===== src/rtl/proc_trace_pkg.sv =====
// Shared types and constants for the processor trace unit.
// Optional feature macro: TRACE_ALU_CAPTURE_EN (appends the ALU result to each entry).
package proc_trace_pkg;

    typedef enum logic [1:0] {
        IDLE = 2'd0,
        RUN  = 2'd1,
        DONE = 2'd2
    } trace_state_t;

    localparam logic [15:0] HALT_IR_DEFAULT = 16'h5000;

    localparam int unsigned DEF_IR_W  = 16;
    localparam int unsigned DEF_PC_W  = 8;
    localparam int unsigned DEF_ST_W  = 4;
    localparam int unsigned DEF_CNT_W = 16;

`ifdef TRACE_ALU_CAPTURE_EN
    localparam int unsigned DEF_ALU_W = DEF_IR_W;
`else
    localparam int unsigned DEF_ALU_W = 0;
`endif

    // Bit offsets of each field inside an entry built with the default widths
    localparam int unsigned ST_LSB    = DEF_ALU_W;
    localparam int unsigned IR_LSB    = ST_LSB + DEF_ST_W;
    localparam int unsigned PC_LSB    = IR_LSB + DEF_IR_W;
    localparam int unsigned STAMP_LSB = PC_LSB + DEF_PC_W;

    typedef struct packed {
        logic [DEF_CNT_W-1:0] stamp;
        logic [DEF_PC_W-1:0]  pc;
        logic [DEF_IR_W-1:0]  ir;
        logic [DEF_ST_W-1:0]  state;
`ifdef TRACE_ALU_CAPTURE_EN
        logic [DEF_IR_W-1:0]  alu;
`endif
    } trace_entry_t;

    // Entry width for an arbitrary field sizing
    function automatic int unsigned entry_width(input int unsigned cnt_w,
                                                input int unsigned pc_w,
                                                input int unsigned ir_w,
                                                input int unsigned st_w);
`ifdef TRACE_ALU_CAPTURE_EN
        return cnt_w + pc_w + ir_w + st_w + ir_w;
`else
        return cnt_w + pc_w + ir_w + st_w;
`endif
    endfunction

endpackage


===== src/rtl/proc_trace_buffer_trace_ring.sv =====
// Circular entry store with show-ahead read port.
// Ports: Clk, Reset (sync, active-high), Clear, Wr_En/Wr_Data (append),
//        Rd_Ready/Rd_Valid/Rd_Data (head entry, pop on handshake),
//        Count (entries held), Ovf_c (combinational: this write loses an entry).
module trace_ring #(
    parameter int unsigned DEPTH = 16,
    parameter int unsigned WIDTH = 44,
    parameter bit          WRAP  = 1'b1
) (
    input  logic                     Clk,
    input  logic                     Reset,
    input  logic                     Clear,
    input  logic                     Wr_En,
    input  logic [WIDTH-1:0]         Wr_Data,
    input  logic                     Rd_Ready,
    output logic                     Rd_Valid,
    output logic [WIDTH-1:0]         Rd_Data,
    output logic [$clog2(DEPTH):0]   Count,
    output logic                     Ovf_c
);

    localparam int unsigned PTR_W = $clog2(DEPTH);
    localparam int unsigned CNT_W = PTR_W + 1;

    logic [WIDTH-1:0] mem [DEPTH];
    logic [PTR_W-1:0] wr_ptr;
    logic [PTR_W-1:0] rd_ptr;
    logic             full;
    logic             pop;
    logic             push;

    assign Rd_Valid = (Count != '0);
    assign Rd_Data  = mem[rd_ptr];
    assign full     = (Count == CNT_W'(DEPTH));
    assign pop      = Rd_Valid && Rd_Ready;

    // A write into a full ring with no pop either overwrites the oldest or is dropped
    always_comb begin
        push  = Wr_En;
        Ovf_c = 1'b0;
        if (Wr_En && full && !pop) begin
            Ovf_c = 1'b1;
            push  = WRAP;
        end
        if (Clear) begin
            push  = 1'b0;
            Ovf_c = 1'b0;
        end
    end

    // Pointers and occupancy; an overwrite advances the read pointer with the write
    always_ff @(posedge Clk) begin
        if (Reset || Clear) begin
            wr_ptr <= '0;
            rd_ptr <= '0;
            Count  <= '0;
        end else begin
            if (push) begin
                wr_ptr <= wr_ptr + PTR_W'(1);
            end
            if (pop || (push && full)) begin
                rd_ptr <= rd_ptr + PTR_W'(1);
            end
            if (push && !pop && !full) begin
                Count <= Count + CNT_W'(1);
            end else if (pop && !push) begin
                Count <= Count - CNT_W'(1);
            end
        end
    end

    // Entry storage, contents are not reset
    always_ff @(posedge Clk) begin
        if (push && !Reset) begin
            mem[wr_ptr] <= Wr_Data;
        end
    end

endmodule


===== src/rtl/proc_trace_buffer.sv =====
// On-chip trace unit: records one timestamped {stamp, PC, IR, State} entry per
// instruction fetch, flags halt and watchdog timeout, drains over ready/valid.
// Optional feature macro: TRACE_ALU_CAPTURE_EN adds ALU_Out_In to each entry.
// Ports: Clk, Reset (sync, active-high), Capture_En, Clear, PC_In/IR_In/State_In
//        (processor debug taps), Rd_Ready/Rd_Valid/Rd_Data (read port),
//        Count, sticky Halted/Timeout/Overflow, Busy (tracing active).
module proc_trace_buffer
    import proc_trace_pkg::*;
#(
    parameter int unsigned     IR_W    = 16,
    parameter int unsigned     PC_W    = 8,
    parameter int unsigned     ST_W    = 4,
    parameter int unsigned     DEPTH   = 16,
    parameter int unsigned     CNT_W   = 16,
    parameter logic [IR_W-1:0] HALT_IR = IR_W'(HALT_IR_DEFAULT),
    parameter int unsigned     TIMEOUT = 1024,
    parameter bit              WRAP    = 1'b1
) (
    input  logic                                         Clk,
    input  logic                                         Reset,
    input  logic                                         Capture_En,
    input  logic                                         Clear,
    input  logic [PC_W-1:0]                              PC_In,
    input  logic [IR_W-1:0]                              IR_In,
    input  logic [ST_W-1:0]                              State_In,
`ifdef TRACE_ALU_CAPTURE_EN
    input  logic [IR_W-1:0]                              ALU_Out_In,
`endif
    input  logic                                         Rd_Ready,
    output logic                                         Rd_Valid,
    output logic [entry_width(CNT_W,PC_W,IR_W,ST_W)-1:0] Rd_Data,
    output logic [$clog2(DEPTH):0]                       Count,
    output logic                                         Halted,
    output logic                                         Timeout,
    output logic                                         Overflow,
    output logic                                         Busy
);

    localparam int unsigned ENTRY_W = entry_width(CNT_W, PC_W, IR_W, ST_W);
    localparam int unsigned WD_W    = $clog2(TIMEOUT) + 1;

    trace_state_t       state;
    trace_state_t       state_n;
    logic [CNT_W-1:0]   stamp;
    logic [WD_W-1:0]    wdog;
    logic [PC_W-1:0]    last_pc;
    logic               first_flag;
    logic               start_c;
    logic               cap_c;
    logic               halt_c;
    logic               tmo_c;
    logic               ovf_c;
    logic [ENTRY_W-1:0] wr_data;

`ifdef TRACE_ALU_CAPTURE_EN
    assign wr_data = {stamp, PC_In, IR_In, State_In, ALU_Out_In};
`else
    assign wr_data = {stamp, PC_In, IR_In, State_In};
`endif

    assign Busy = (state == RUN);

    // FSM state register
    always_ff @(posedge Clk) begin
        if (Reset) begin
            state <= IDLE;
        end else begin
            state <= state_n;
        end
    end

    // Next state and capture decisions; disarm beats halt, halt beats timeout
    always_comb begin
        state_n = state;
        start_c = 1'b0;
        cap_c   = 1'b0;
        halt_c  = 1'b0;
        tmo_c   = 1'b0;
        case (state)
            IDLE: begin
                if (Capture_En) begin
                    state_n = RUN;
                    start_c = 1'b1;
                end
            end
            RUN: begin
                if (!Capture_En) begin
                    state_n = IDLE;
                end else if (IR_In == HALT_IR) begin
                    cap_c   = 1'b1;
                    halt_c  = 1'b1;
                    state_n = DONE;
                end else if (first_flag || (PC_In != last_pc)) begin
                    cap_c = 1'b1;
                end else if (wdog == WD_W'(TIMEOUT - 1)) begin
                    tmo_c   = 1'b1;
                    state_n = DONE;
                end
            end
            DONE: begin
                if (!Capture_En) begin
                    state_n = IDLE;
                end
            end
            default: state_n = IDLE;
        endcase
    end

    // Timestamp, watchdog, change detector and sticky flags
    always_ff @(posedge Clk) begin
        if (Reset) begin
            stamp      <= '0;
            wdog       <= '0;
            last_pc    <= '0;
            first_flag <= 1'b0;
            Halted     <= 1'b0;
            Timeout    <= 1'b0;
            Overflow   <= 1'b0;
        end else begin
            if (start_c) begin
                stamp      <= '0;
                wdog       <= '0;
                first_flag <= 1'b1;
            end else if (state == RUN) begin
                if (stamp != '1) begin
                    stamp <= stamp + CNT_W'(1);
                end
                if (cap_c) begin
                    wdog       <= '0;
                    last_pc    <= PC_In;
                    first_flag <= 1'b0;
                end else if (wdog != '1) begin
                    wdog <= wdog + WD_W'(1);
                end
            end
            if (Clear) begin
                Halted   <= 1'b0;
                Timeout  <= 1'b0;
                Overflow <= 1'b0;
            end else begin
                Halted   <= Halted | halt_c;
                Timeout  <= Timeout | tmo_c;
                Overflow <= Overflow | ovf_c;
            end
        end
    end

    trace_ring #(
        .DEPTH (DEPTH),
        .WIDTH (ENTRY_W),
        .WRAP  (WRAP)
    ) u_ring (
        .Clk      (Clk),
        .Reset    (Reset),
        .Clear    (Clear),
        .Wr_En    (cap_c),
        .Wr_Data  (wr_data),
        .Rd_Ready (Rd_Ready),
        .Rd_Valid (Rd_Valid),
        .Rd_Data  (Rd_Data),
        .Count    (Count),
        .Ovf_c    (ovf_c)
    );

endmodule


===== config.mk =====
export PLATFORM = ihp-sg13g2
export DESIGN_NAME = proc_trace_buffer
export DESIGN_NICKNAME = d
export VERILOG_FILES = /design/src/rtl/proc_trace_pkg.sv /design/src/rtl/proc_trace_buffer_trace_ring.sv /design/src/rtl/proc_trace_buffer.sv
export SDC_FILE = /design/constraint.sdc
export NUM_CORES = 1
export LEC_CHECK = 0
export ABC_AREA = 0
export ABC_CLOCK_PERIOD_IN_PS = 2830
export BUFFER_PORTS_ARGS = -buffer_cell sg13g2_buf_1
export CAP_MARGIN = 10
export CORE_ASPECT_RATIO = 0.9
export CORE_UTILIZATION = 55
export CTS_CLUSTER_SIZE = 5
export DETAILED_ROUTE_END_ITERATION = 8
export GPL_TIMING_DRIVEN = 0
export PLACE_DENSITY_LB_ADDON = 0.12
export SKIP_CTS_REPAIR_TIMING = 1
export SYNTH_ARGS = -nofsm -noshare
export SYNTH_HDL_FRONTEND = slang
export SYNTH_SLANG_ARGS = --single-unit

===== constraint.sdc =====
create_clock -name Clk -period 2.83 [get_ports Clk]
set_input_delay 0.7075 -clock Clk [delete_from_list [all_inputs] [get_ports Clk]]
set_output_delay 0.7075 -clock Clk [all_outputs]
set_load 0.1 [all_outputs]

==> results of run 1 <==
registers in the layout, indices dropped and copies added (netlist names), named ones only:
name and cells:
u_ring.mem 704, stamp 16, wdog 11, last_pc 8, u_ring.Count 5, u_ring.rd_ptr 4, u_ring.wr_ptr 4, state 2
Halted 1, Overflow 1, Timeout 1, first_flag 1
per-layer routing:
metal   vias to the layer above  track usage [%]  share of wire, %
Metal1                    10740                -                 -
Metal3                      281            21.22                47
Metal5                        -                0             0.030
Metal4                        4          0.09050               1.5
Metal2                    10180            29.06                51
cell families (layout without fill, tap and decap cells):
family,Yosys count,count (layout),synth area share (%)
flops,762,762,57.59
mux,937,937,33.00
compound gates,40,40,0.5738
buf+inv,276,728,5.487
other cells,1,762,0.01120
xor+xnor,30,30,0.6718
simple gates,184,184,2.662
where the power goes:
part	switching (W)	internal (W)
combinational	0.000822	0.000396
clock	0.00412	0.0107
sequential	0.0000489	0.0148
worst max-delay path by stage:
| stage | from | endpoint | cells after the start |
|---|---|---|---|
| detailed placement | flip-flop | Rd_Data[32] | 8 |
| finish | flip-flop | Rd_Data[25] | 7 |
| global route | flip-flop | Rd_Data[19] | 6 |
| global placement | flip-flop | Rd_Data[16] | 6 |
| floorplan | flip-flop | Rd_Data[28] | 5 |
| CTS | flip-flop | Rd_Data[32] | 8 |
cell type report:
type	instances	area, um2
sequential	762	37330
fill	4563	34110
multi-input combinational	1191	23920
clock buffer	210	9504
tie	762	5530
buffer	258	3473
timing repair buffer	245	2152
inverter	15	101.6
cells in the final DEF, fill, tap and decap left out:
cell and n:
dfrbpq_1 759, buf_1 267, nand2b_2 1, tiehi 762, mux4_1 220, a21o_1 1, xor2_1 24, or4_1 2
nor3_1 12, nand3b_1 2, nand4_1 10, and2_1 11, mux2_1 717, buf_2 93, inv_1 12, nor2b_1 5
a21oi_2 1, buf_16 213, nand3_1 19, nand2_1 35, and4_1 3, inv_2 1, a21oi_1 26, buf_8 72
nand2b_1 4, inv_4 1, nor4_2 10, or3_1 3, nor4_1 1, buf_4 68, and3_1 1, nor3_2 3
dfrbpq_2 3, xnor2_1 6, or2_1 5, nor2_1 57, o21ai_1 12, inv_8 1
critical path: cells and delay by family (launching register included):
kind	cells	cell delay, ns
multiplexers	2	0.41
buffers and inverters	5	0.93
flip-flops	1	0.26
through the flow:
step                cell area [um2]  TNS [ns]
floorplan                     70340         0
global placement              70750         0
detailed placement            72120    -25.91
CTS                           81620    -36.13
global route                  82020         0
finish                        82020         0
==> impl_metrics.toml, run 1 <==
[clocking]
clkSinkCount = 762
cts.htree.levels = 5
clock_latency_ns = 0.41
cts_buffers = 202
clockBufferDepth = 4
root_buffer = "buf_16"
clk_pin_slew_ns = 0.02
cts_tree = "done"

[final_layout]
fin_util_pct = 70.63
drive_gt1_share_pct = 13.56
antenna_cells = 0
syn_to_final_growth_pct = 26.54
nets = 3470
fin_cells = 3443

[synthesis]
ys_seq_elements = 762
synthFlopType = "dfrbpq_1"
yosysSeqAreaShare_pct = 57.59
yosysTopAreaCellShare_pct = 57.59
post-synth-top-area-cell = "dfrbpq_1"
syn_area_per_cell_um2 = 29.07
synth_area_um2 = 64820
synth_cell_type_count = 37
yosysMostFrequentCell = "dfrbpq_1"
synth.area.top_cells = "dfrbpq_1 58%, mux2_1 20%, mux4_1 13%"
synth_common_cells = "762 x dfrbpq_1, 717 x mux2_1, 220 x mux4_1"
synth_warnings = 1
syn_inst = 2230

[min_path]
hold_end = "Overflow$_SDFF_PP0_"
hp-start = "Overflow$_SDFF_PP0_"
whs_path_depth = 2
hold_path.class = "flip-flop to flip-flop"

[power_and_ir_drop]
power.leakage_nw = 2840
p_per_area_nw_per_um2 = 376.8
vdd_drop_max_v = 0.007465
p_total_w = 0.03091

[detailed_routing]
ant_nets = 0
wl_metal3_um = 65090
num_vias = 21200
drtPass1Iterations = 5
drt_wl_total_um = 138000
wl_per_cell_um = 40.09
drc = 0
metal2_length_um = 70830
wl_metal4_um = 2050
drt_iter0_drc = 1030
routed_via_density = 6.158

[floorplan]
rows = 85
nWellTaps = 0
io_pins = 87
core_area_um2 = 116100
die_h_um = 360.7
dieArea_um2 = 143100
die_w_um = 396.9
initial_utilization_pct = 55.81

[sta]
layout_min_cycle_time_ns = 2.721
drv_slew = 0
worst_pin_slew_ns = 0.4739
holdWs_ns = 0.3135
slew_headroom_pct = 81.10
setup_viol = 0
min_period_over_period_pct = 96.16
final_hold_viol_count = 0
setup_ws_ns = 0.1088
skew_ns = 0.007903
drv_fanout = 1
rsz0062_at_grt = "yes"
max_freq_mhz = 367.5

[job]
max_cap_violations = 0

[placement]
dpl.hpwl_um = 102800
port_buffers = 57
dp_cells = 3236
post-place-ws_ns = -0.5920
place_congestion = 0.4696

[global_route]
grt_util_all_layers_pct = 12.43
grt_pass1_wl_um = 199900
globalRouteOverflowTotal = 0
grt_pass1_vias = 23380
grt_max_degree = 17
antenna_found_initial = 0

[status]
run_status = "finished, violations left"
violations = "max-fanout violations"

[critical_path]
cp_slowest_stage_delay_ns = 0.26
r2r_start = "state[1]$_SDFFE_PP0P_"
reg2reg_depth = 14
critPathKind = "flip-flop to output port"
arrival_ns = 2.01
r2r_slack_ns = 0.37
cp_max_fo = 8
rr_endpoint = "u_ring.mem[1][40]$_DFFE_PP_"
crit_slowest_cell = "dfrbpq_2"
cp-end-kind = "output port"
cp-start-kind = "flip-flop"
path_cells = "buf_2 -> buf_4 -> buf_2 -> buf_4 -> mux4_1 -> mux4_1 -> buf_2"
cp_common_cell = "buf_2"
worstPathRequired_ns = 2.12
Note: power is estimated with default switching activity, not from simulation.
==> run 2, diff against run 1 <==
--- a/config.mk
+++ b/config.mk
@@ -9,7 +9,6 @@
 export ABC_CLOCK_PERIOD_IN_PS = 2830
 export BUFFER_PORTS_ARGS = -buffer_cell sg13g2_buf_1
 export CAP_MARGIN = 10
-export CORE_ASPECT_RATIO = 0.9
 export CORE_UTILIZATION = 55
 export CTS_CLUSTER_SIZE = 5
 export DETAILED_ROUTE_END_ITERATION = 8
==> impl_metrics.toml, run 2 (synthesis gave the netlist of run 1 again) <==
[sta]
setup_viol = 0
drv_fanout = 1
rsz0062_at_grt = "yes"
min_period_over_period_pct = 99.12
slew_headroom_pct = 78.77
skew_ns = 0.008747
setup_ws_ns = 0.02477
worst_pin_slew_ns = 0.5324
fin_setup_tns_ns = 0
max_freq_mhz = 356.5
drv_slew = 0
final_hold_viol_count = 0
layout_min_cycle_time_ns = 2.805

[clocking]
cts.htree.levels = 5
clk_pin_slew_ns = 0.02
clock_latency_ns = 0.41
cts_tree = "done"
clockBufferDepth = 4
root_buffer = "buf_16"
cts_buffers = 202
clkSinkCount = 762

[floorplan]
initial_utilization_pct = 55.59
dieArea_um2 = 143100
nWellTaps = 0
die_h_um = 378.3
core_area_um2 = 116600
rows = 90
io_pins = 87
die_w_um = 378.3

[global_route]
grt_pass1_wl_um = 198900
globalRouteOverflowTotal = 0
grt_max_degree = 17
grt_util_all_layers_pct = 12.52
grt_pass1_vias = 23070
antenna_found_initial = 1

[final_layout]
final_common_cell = "tiehi"
drive_gt1_share_pct = 13.48
antenna_cells = 0
reg_top3 = "u_ring.mem x704, stamp x16, wdog x11"
largest_register_ff_count = 704
nets = 3470
top_register = "u_ring.mem"
mostFrequentLayoutCells = "762 x tiehi, 759 x dfrbpq_1, 717 x mux2_1"
syn_to_final_growth_pct = 26.60

[placement]
place_congestion = 0.4710
port_buffers = 57
dpl.hpwl_um = 102000
post-place-ws_ns = -0.6055

[critical_path]
cp-start-kind = "input port"
arrival_ns = 3.08
critPathKind = "input port to flip-flop"
cp_max_fo = 8
cp_top_family = "buffers and inverters"
startpoint = "PC_In[2]"
cp-end-kind = "flip-flop"
worstPathRequired_ns = 3.11
cp_num_buf_inv = 7
path_cells = "buf_8 -> buf_1 -> xor2_1 -> nor3_1 -> and3_1 -> a21oi_2 -> buf_8 -> buf_1 -> nand3_1 -> buf_8 -> buf_16 -> buf_1 -> mux2_1"
crit_slowest_cell = "buf_1"
cp_slowest_stage_delay_ns = 0.33
r2r_start = "state[1]$_SDFFE_PP0P_"

[detailed_routing]
wl_metal4_um = 2353
drc = 0
wl_metal3_um = 61110
drt_iter0_drc = 1033
num_vias = 21380
metal2_length_um = 75300
drt_wl_total_um = 138900
drtPass1Iterations = 5
wl_per_cell_um = 40.36
routed_via_density = 6.209
ant_nets = 0

[job]
max_cap_violations = 0

[power_and_ir_drop]
p_total_w = 0.03095
p_per_area_nw_per_um2 = 377.1
power.leakage_nw = 2874
vdd_drop_max_v = 0.004605

[min_path]
hold_path.class = "flip-flop to flip-flop"
hp-start = "Overflow$_SDFF_PP0_"

[status]
run_status = "finished, violations left"
violations = "max-fanout violations"
[run 2: cell count changes in the layout (fill, tap and decap cells not counted)]
cell | previous run | this run
buf_2 | 93 | 87
buf_1 | 267 | 270
buf_8 | 72 | 75
[run 2: cell type report]
cell class	instances	area [um2]
Sequential cell	762	37330
Fill cell	4590	34540
Multi-Input combinational cell	1191	23920
Clock buffer	210	9504
Tie cell	762	5530
Buffer	258	3464
Timing Repair Buffer	245	2199
Inverter	15	101.6
[run 2: path summary, 6_finish.rpt]
path | to | slack (ns) | cells after the start
max | u_ring.mem[1][19]$_DFFE_PP_ | 0.02 | 13
min | Overflow$_SDFF_PP0_ | 0.29 | 2
max reg2reg | u_ring.mem[1][19]$_DFFE_PP_ | 0.45 | 14
min reg2reg | Overflow$_SDFF_PP0_ | 0.29 | 2
[run 2: routing by layer]
| layer | track usage [%] | share of wire (%) | up-vias |
|---|---|---|---|
| Metal1 | - | - | 10730 |
| Metal2 | 30.64 | 54 | 10310 |
| Metal3 | 20.24 | 44 | 326 |
| Metal4 | 0.09674 | 1.7 | 11 |
| Metal5 | 0.04056 | 0.13 | - |
[run 2: metrics by stage]
| stage | cell area [um2] | cells | hold slack, ns | utilization [%] |
|---|---|---|---|---|
| after floorplan | 70340 | 2991 | 0.2804 | - |
| after global routing | 82060 | 3443 | 0.3215 | 70.38 |
| after detailed placement | 72120 | 3236 | 0.2887 | 61.86 |
| after CTS | 81620 | 3446 | 0.2990 | 70.01 |
| after global placement | 70750 | 3048 | 0.2902 | 60.68 |
| final | 82060 | 3443 | 0.2915 | 70.38 |
[run 2: power by group]
part | switching, W | internal (W) | total (W)
combinational | 0.000819 | 0.000400 | 0.00122
clock | 0.00416 | 0.0107 | 0.0149
sequential | 0.0000470 | 0.0148 | 0.0148
total | 0.00502 | 0.0259 | 0.0309
[run 2: tightest hold or removal path: stages, from the launching register on]
cell and delay [ns]:
dfrbpq_1 0.17, inv_1 0.04, a21oi_1 0.05
==> run 3, diff against run 2 <==
--- a/config.mk
+++ b/config.mk
@@ -17,4 +17,5 @@
 export SKIP_CTS_REPAIR_TIMING = 1
 export SYNTH_ARGS = -nofsm -noshare
 export SYNTH_HDL_FRONTEND = slang
+export SYNTH_HIERARCHICAL = 1
 export SYNTH_SLANG_ARGS = --single-unit
==> impl_metrics.toml, run 3 <==
[floorplan]
rows = 90
core_area_um2 = 116300
die_w_um = 377.4
dieArea_um2 = 142400
initial_utilization_pct = 55.46
nWellTaps = 0
die_h_um = 377.4
io_pins = 87

[critical_path]
arrival_ns = 3.02
reg2reg_depth = 20
cp-start-kind = "input port"
r2r_slack_ns = 0.18
critPathKind = "input port to flip-flop"
worstPathRequired_ns = 3.11
cp-end-kind = "flip-flop"
rr_endpoint = "u_ring/mem[1][43]$_DFFE_PP_"
startpoint = "IR_In[12]"
cp_max_fo = 8
r2r_start = "state[1]$_SDFFE_PP0P_"

[power_and_ir_drop]
seqPwrFrac_pct = 48.2
p_switching_w = 0.004962
power.leakage_nw = 2862
pwr-share-clk_pct = 48.1
combPwrFrac_pct = 3.7
p_per_area_nw_per_um2 = 375.6
vdd_drop_max_v = 0.005404
power.switching_fraction_pct = 16.08
power.internal_w = 0.02590

[placement]
dp_cells = 3345
place_congestion = 0.4701
postPlaceCellArea_um2 = 71840
port_buffers = 80
dpl.hpwl_um = 97160
post-place-ws_ns = -0.9367

[final_layout]
syn_to_final_growth_pct = 27.41
nFillCells = 4526
antenna_cells = 0
fin_cells = 3556
drive_gt1_share_pct = 12.96
regArea_um2 = 37330
largest_register_ff_count = 704
final_cell_area_um2 = 82160
mostFrequentLayoutCells = "762 x dfrbpq_1, 762 x tiehi, 717 x mux2_1"
reg_top3 = "u_ring/mem x704, stamp x16, wdog x11"
top_register = "u_ring/mem"
multi_input_area_um2 = 23700
nets = 3583

[detailed_routing]
drt_wl_total_um = 130200
ant_nets = 0
wl_metal4_um = 2668
drtPass1Iterations = 5
wl_per_cell_um = 36.63
routed_via_density = 6.075
wl_metal3_um = 57520
drt_iter0_drc = 1079
drc = 0
num_vias = 21600
metal2_length_um = 70000

[synthesis]
synth_common_cells = "762 x dfrbpq_1, 717 x mux2_1, 176 x mux4_1"
synth.area.top_cells = "dfrbpq_1 58%, mux2_1 20%, mux4_1 10%"
synth_area_um2 = 64480
synth_warnings = 4
ys_seq_elements = 762
post-synth-top-area-cell = "dfrbpq_1"
synth_cell_type_count = 35
synthFlopType = "dfrbpq_1"
yosysTopAreaCellShare_pct = 57.89
yosysSeqAreaShare_pct = 57.89
syn_area_per_cell_um2 = 27.66
syn_inst = 2331
yosysMostFrequentCell = "dfrbpq_1"

[clocking]
clockBufferDepth = 4
clkSinkCount = 762
clock_latency_ns = 0.41
root_buffer = "buf_16"
cts.htree.levels = 5
clk_pin_slew_ns = 0.02
cts_tree = "done"
cts_buffers = 202

[global_route]
grt_max_degree = 17
globalRouteOverflowTotal = 0
grt_pass1_wl_um = 192600
grt_util_all_layers_pct = 11.84
antenna_found_initial = 1
grt_pass1_vias = 23880

[min_path]
whs_path_depth = 2
hp-start = "first_flag$_SDFFE_PP0P_"
hold_end = "first_flag$_SDFFE_PP0P_"
hold_path.class = "flip-flop to flip-flop"

[sta]
min_period_over_period_pct = 96.95
setup_ws_ns = 0.08645
worst_pin_slew_ns = 0.4624
slew_headroom_pct = 81.56
drv_fanout = 1
max_freq_mhz = 364.5
setup_viol = 0
final_hold_viol_count = 0
drv_slew = 0
skew_ns = 0.01670
layout_min_cycle_time_ns = 2.744

[status]
violations = "max-fanout violations"
run_status = "finished, violations left"

[job]
max_cap_violations = 0
==> run 3: cell count changes in the layout (fill, tap and decap cells not counted), sizes merged, moves of 5 or more <==
cell,change
inv,+5
mux4,-44
and3,+5
a21oi,-9
nor2,-14
a22oi,+90
nor2b,+23
xnor2,+15
xor2,-17
nand2,+27
nor4,+8
buf,+10
nor3,+9
==> run 3: logic make-up after synthesis <==
group	after synthesis	share of synthesized area (%)
and+or+nand+nor	242	3.388
DFF	762	57.89
xor gates and xnor gates	28	0.6303
other	2	0.02251
muxes	893	30.58
AOI/OAI and AO/OA	126	2.049
buffers and inverters	278	5.442
==> run 3: power by group through the flow <==
stage                     Sequential, W  Clock (W)  Combinational, W
after floorplan                  0.0149          0          0.000867
after global placement           0.0150          0           0.00104
after detailed placement         0.0150          0           0.00108
after CTS                        0.0149     0.0149           0.00109
after global routing             0.0149     0.0153           0.00124
final                            0.0149     0.0148           0.00115
==> run 3: how the worst max path moves through the flow <==
| stage | endpoint | slack [ns] | depth (start not counted) |
|---|---|---|---|
| floorplan | u_ring/mem[2][10]$_DFFE_PP_ | 0.48 | 13 |
| global route | u_ring/mem[1][25]$_DFFE_PP_ | -0.01 | 19 |
| CTS | Rd_Data[41] | -0.89 | 9 |
| global placement | u_ring/mem[10][35]$_DFFE_PP_ | -0.55 | 14 |
| finish | u_ring/mem[1][43]$_DFFE_PP_ | 0.09 | 19 |
| detailed placement | u_ring/mem[1][25]$_DFFE_PP_ | -0.94 | 17 |
==> run 3: final cells by class <==
cell class | count | share of cell area, %
Sequential cell | 762 | 45.43
Multi-Input combinational cell | 1289 | 28.85
Clock buffer | 210 | 11.57
Tie cell | 762 | 6.731
Buffer | 257 | 4.222
Timing Repair Buffer | 256 | 3.056
Inverter | 20 | 0.1391
==> run 3: stage by stage <==
step | hold slack (ns) | util (%) | setup TNS, ns | power (W)
after global routing | 0.3172 | 70.67 | -0.02773 | 0.03143
after global placement | 0.2758 | 60.71 | -285.08 | 0.01600
final | 0.3092 | 70.67 | 0 | 0.03086
after CTS | 0.3071 | 69.97 | -188.35 | 0.03082
after detailed placement | 0.2844 | 61.79 | -485.41 | 0.01604
after floorplan | 0.2771 | - | 0 | 0.01581
==> run 3: worst max-delay path, cell delays in order <==
cell	delay, ns
buf_1	0.07
inv_1	0.07
nor4_2	0.19
nand4_1	0.14
buf_4	0.13
a21oi_1	0.09
buf_1	0.10
buf_4	0.12
nand2b_1	0.06
buf_4	0.09
buf_16	0.07
buf_2	0.11
nor4_2	0.24
buf_1	0.13
nand2_1	0.06
buf_4	0.16
buf_8	0.12
buf_2	0.18
mux2_1	0.18
==> run 3: routing by layer <==
| metal | share of wire (%) | up-vias | global-route usage [%] |
|---|---|---|---|
| Metal5 | 0.038 | - | 0 |
| Metal4 | 2.0 | 2 | 0.1943 |
| Metal3 | 44 | 317 | 19.13 |
| Metal2 | 54 | 10190 | 28.91 |
| Metal1 | - | 11090 | - |
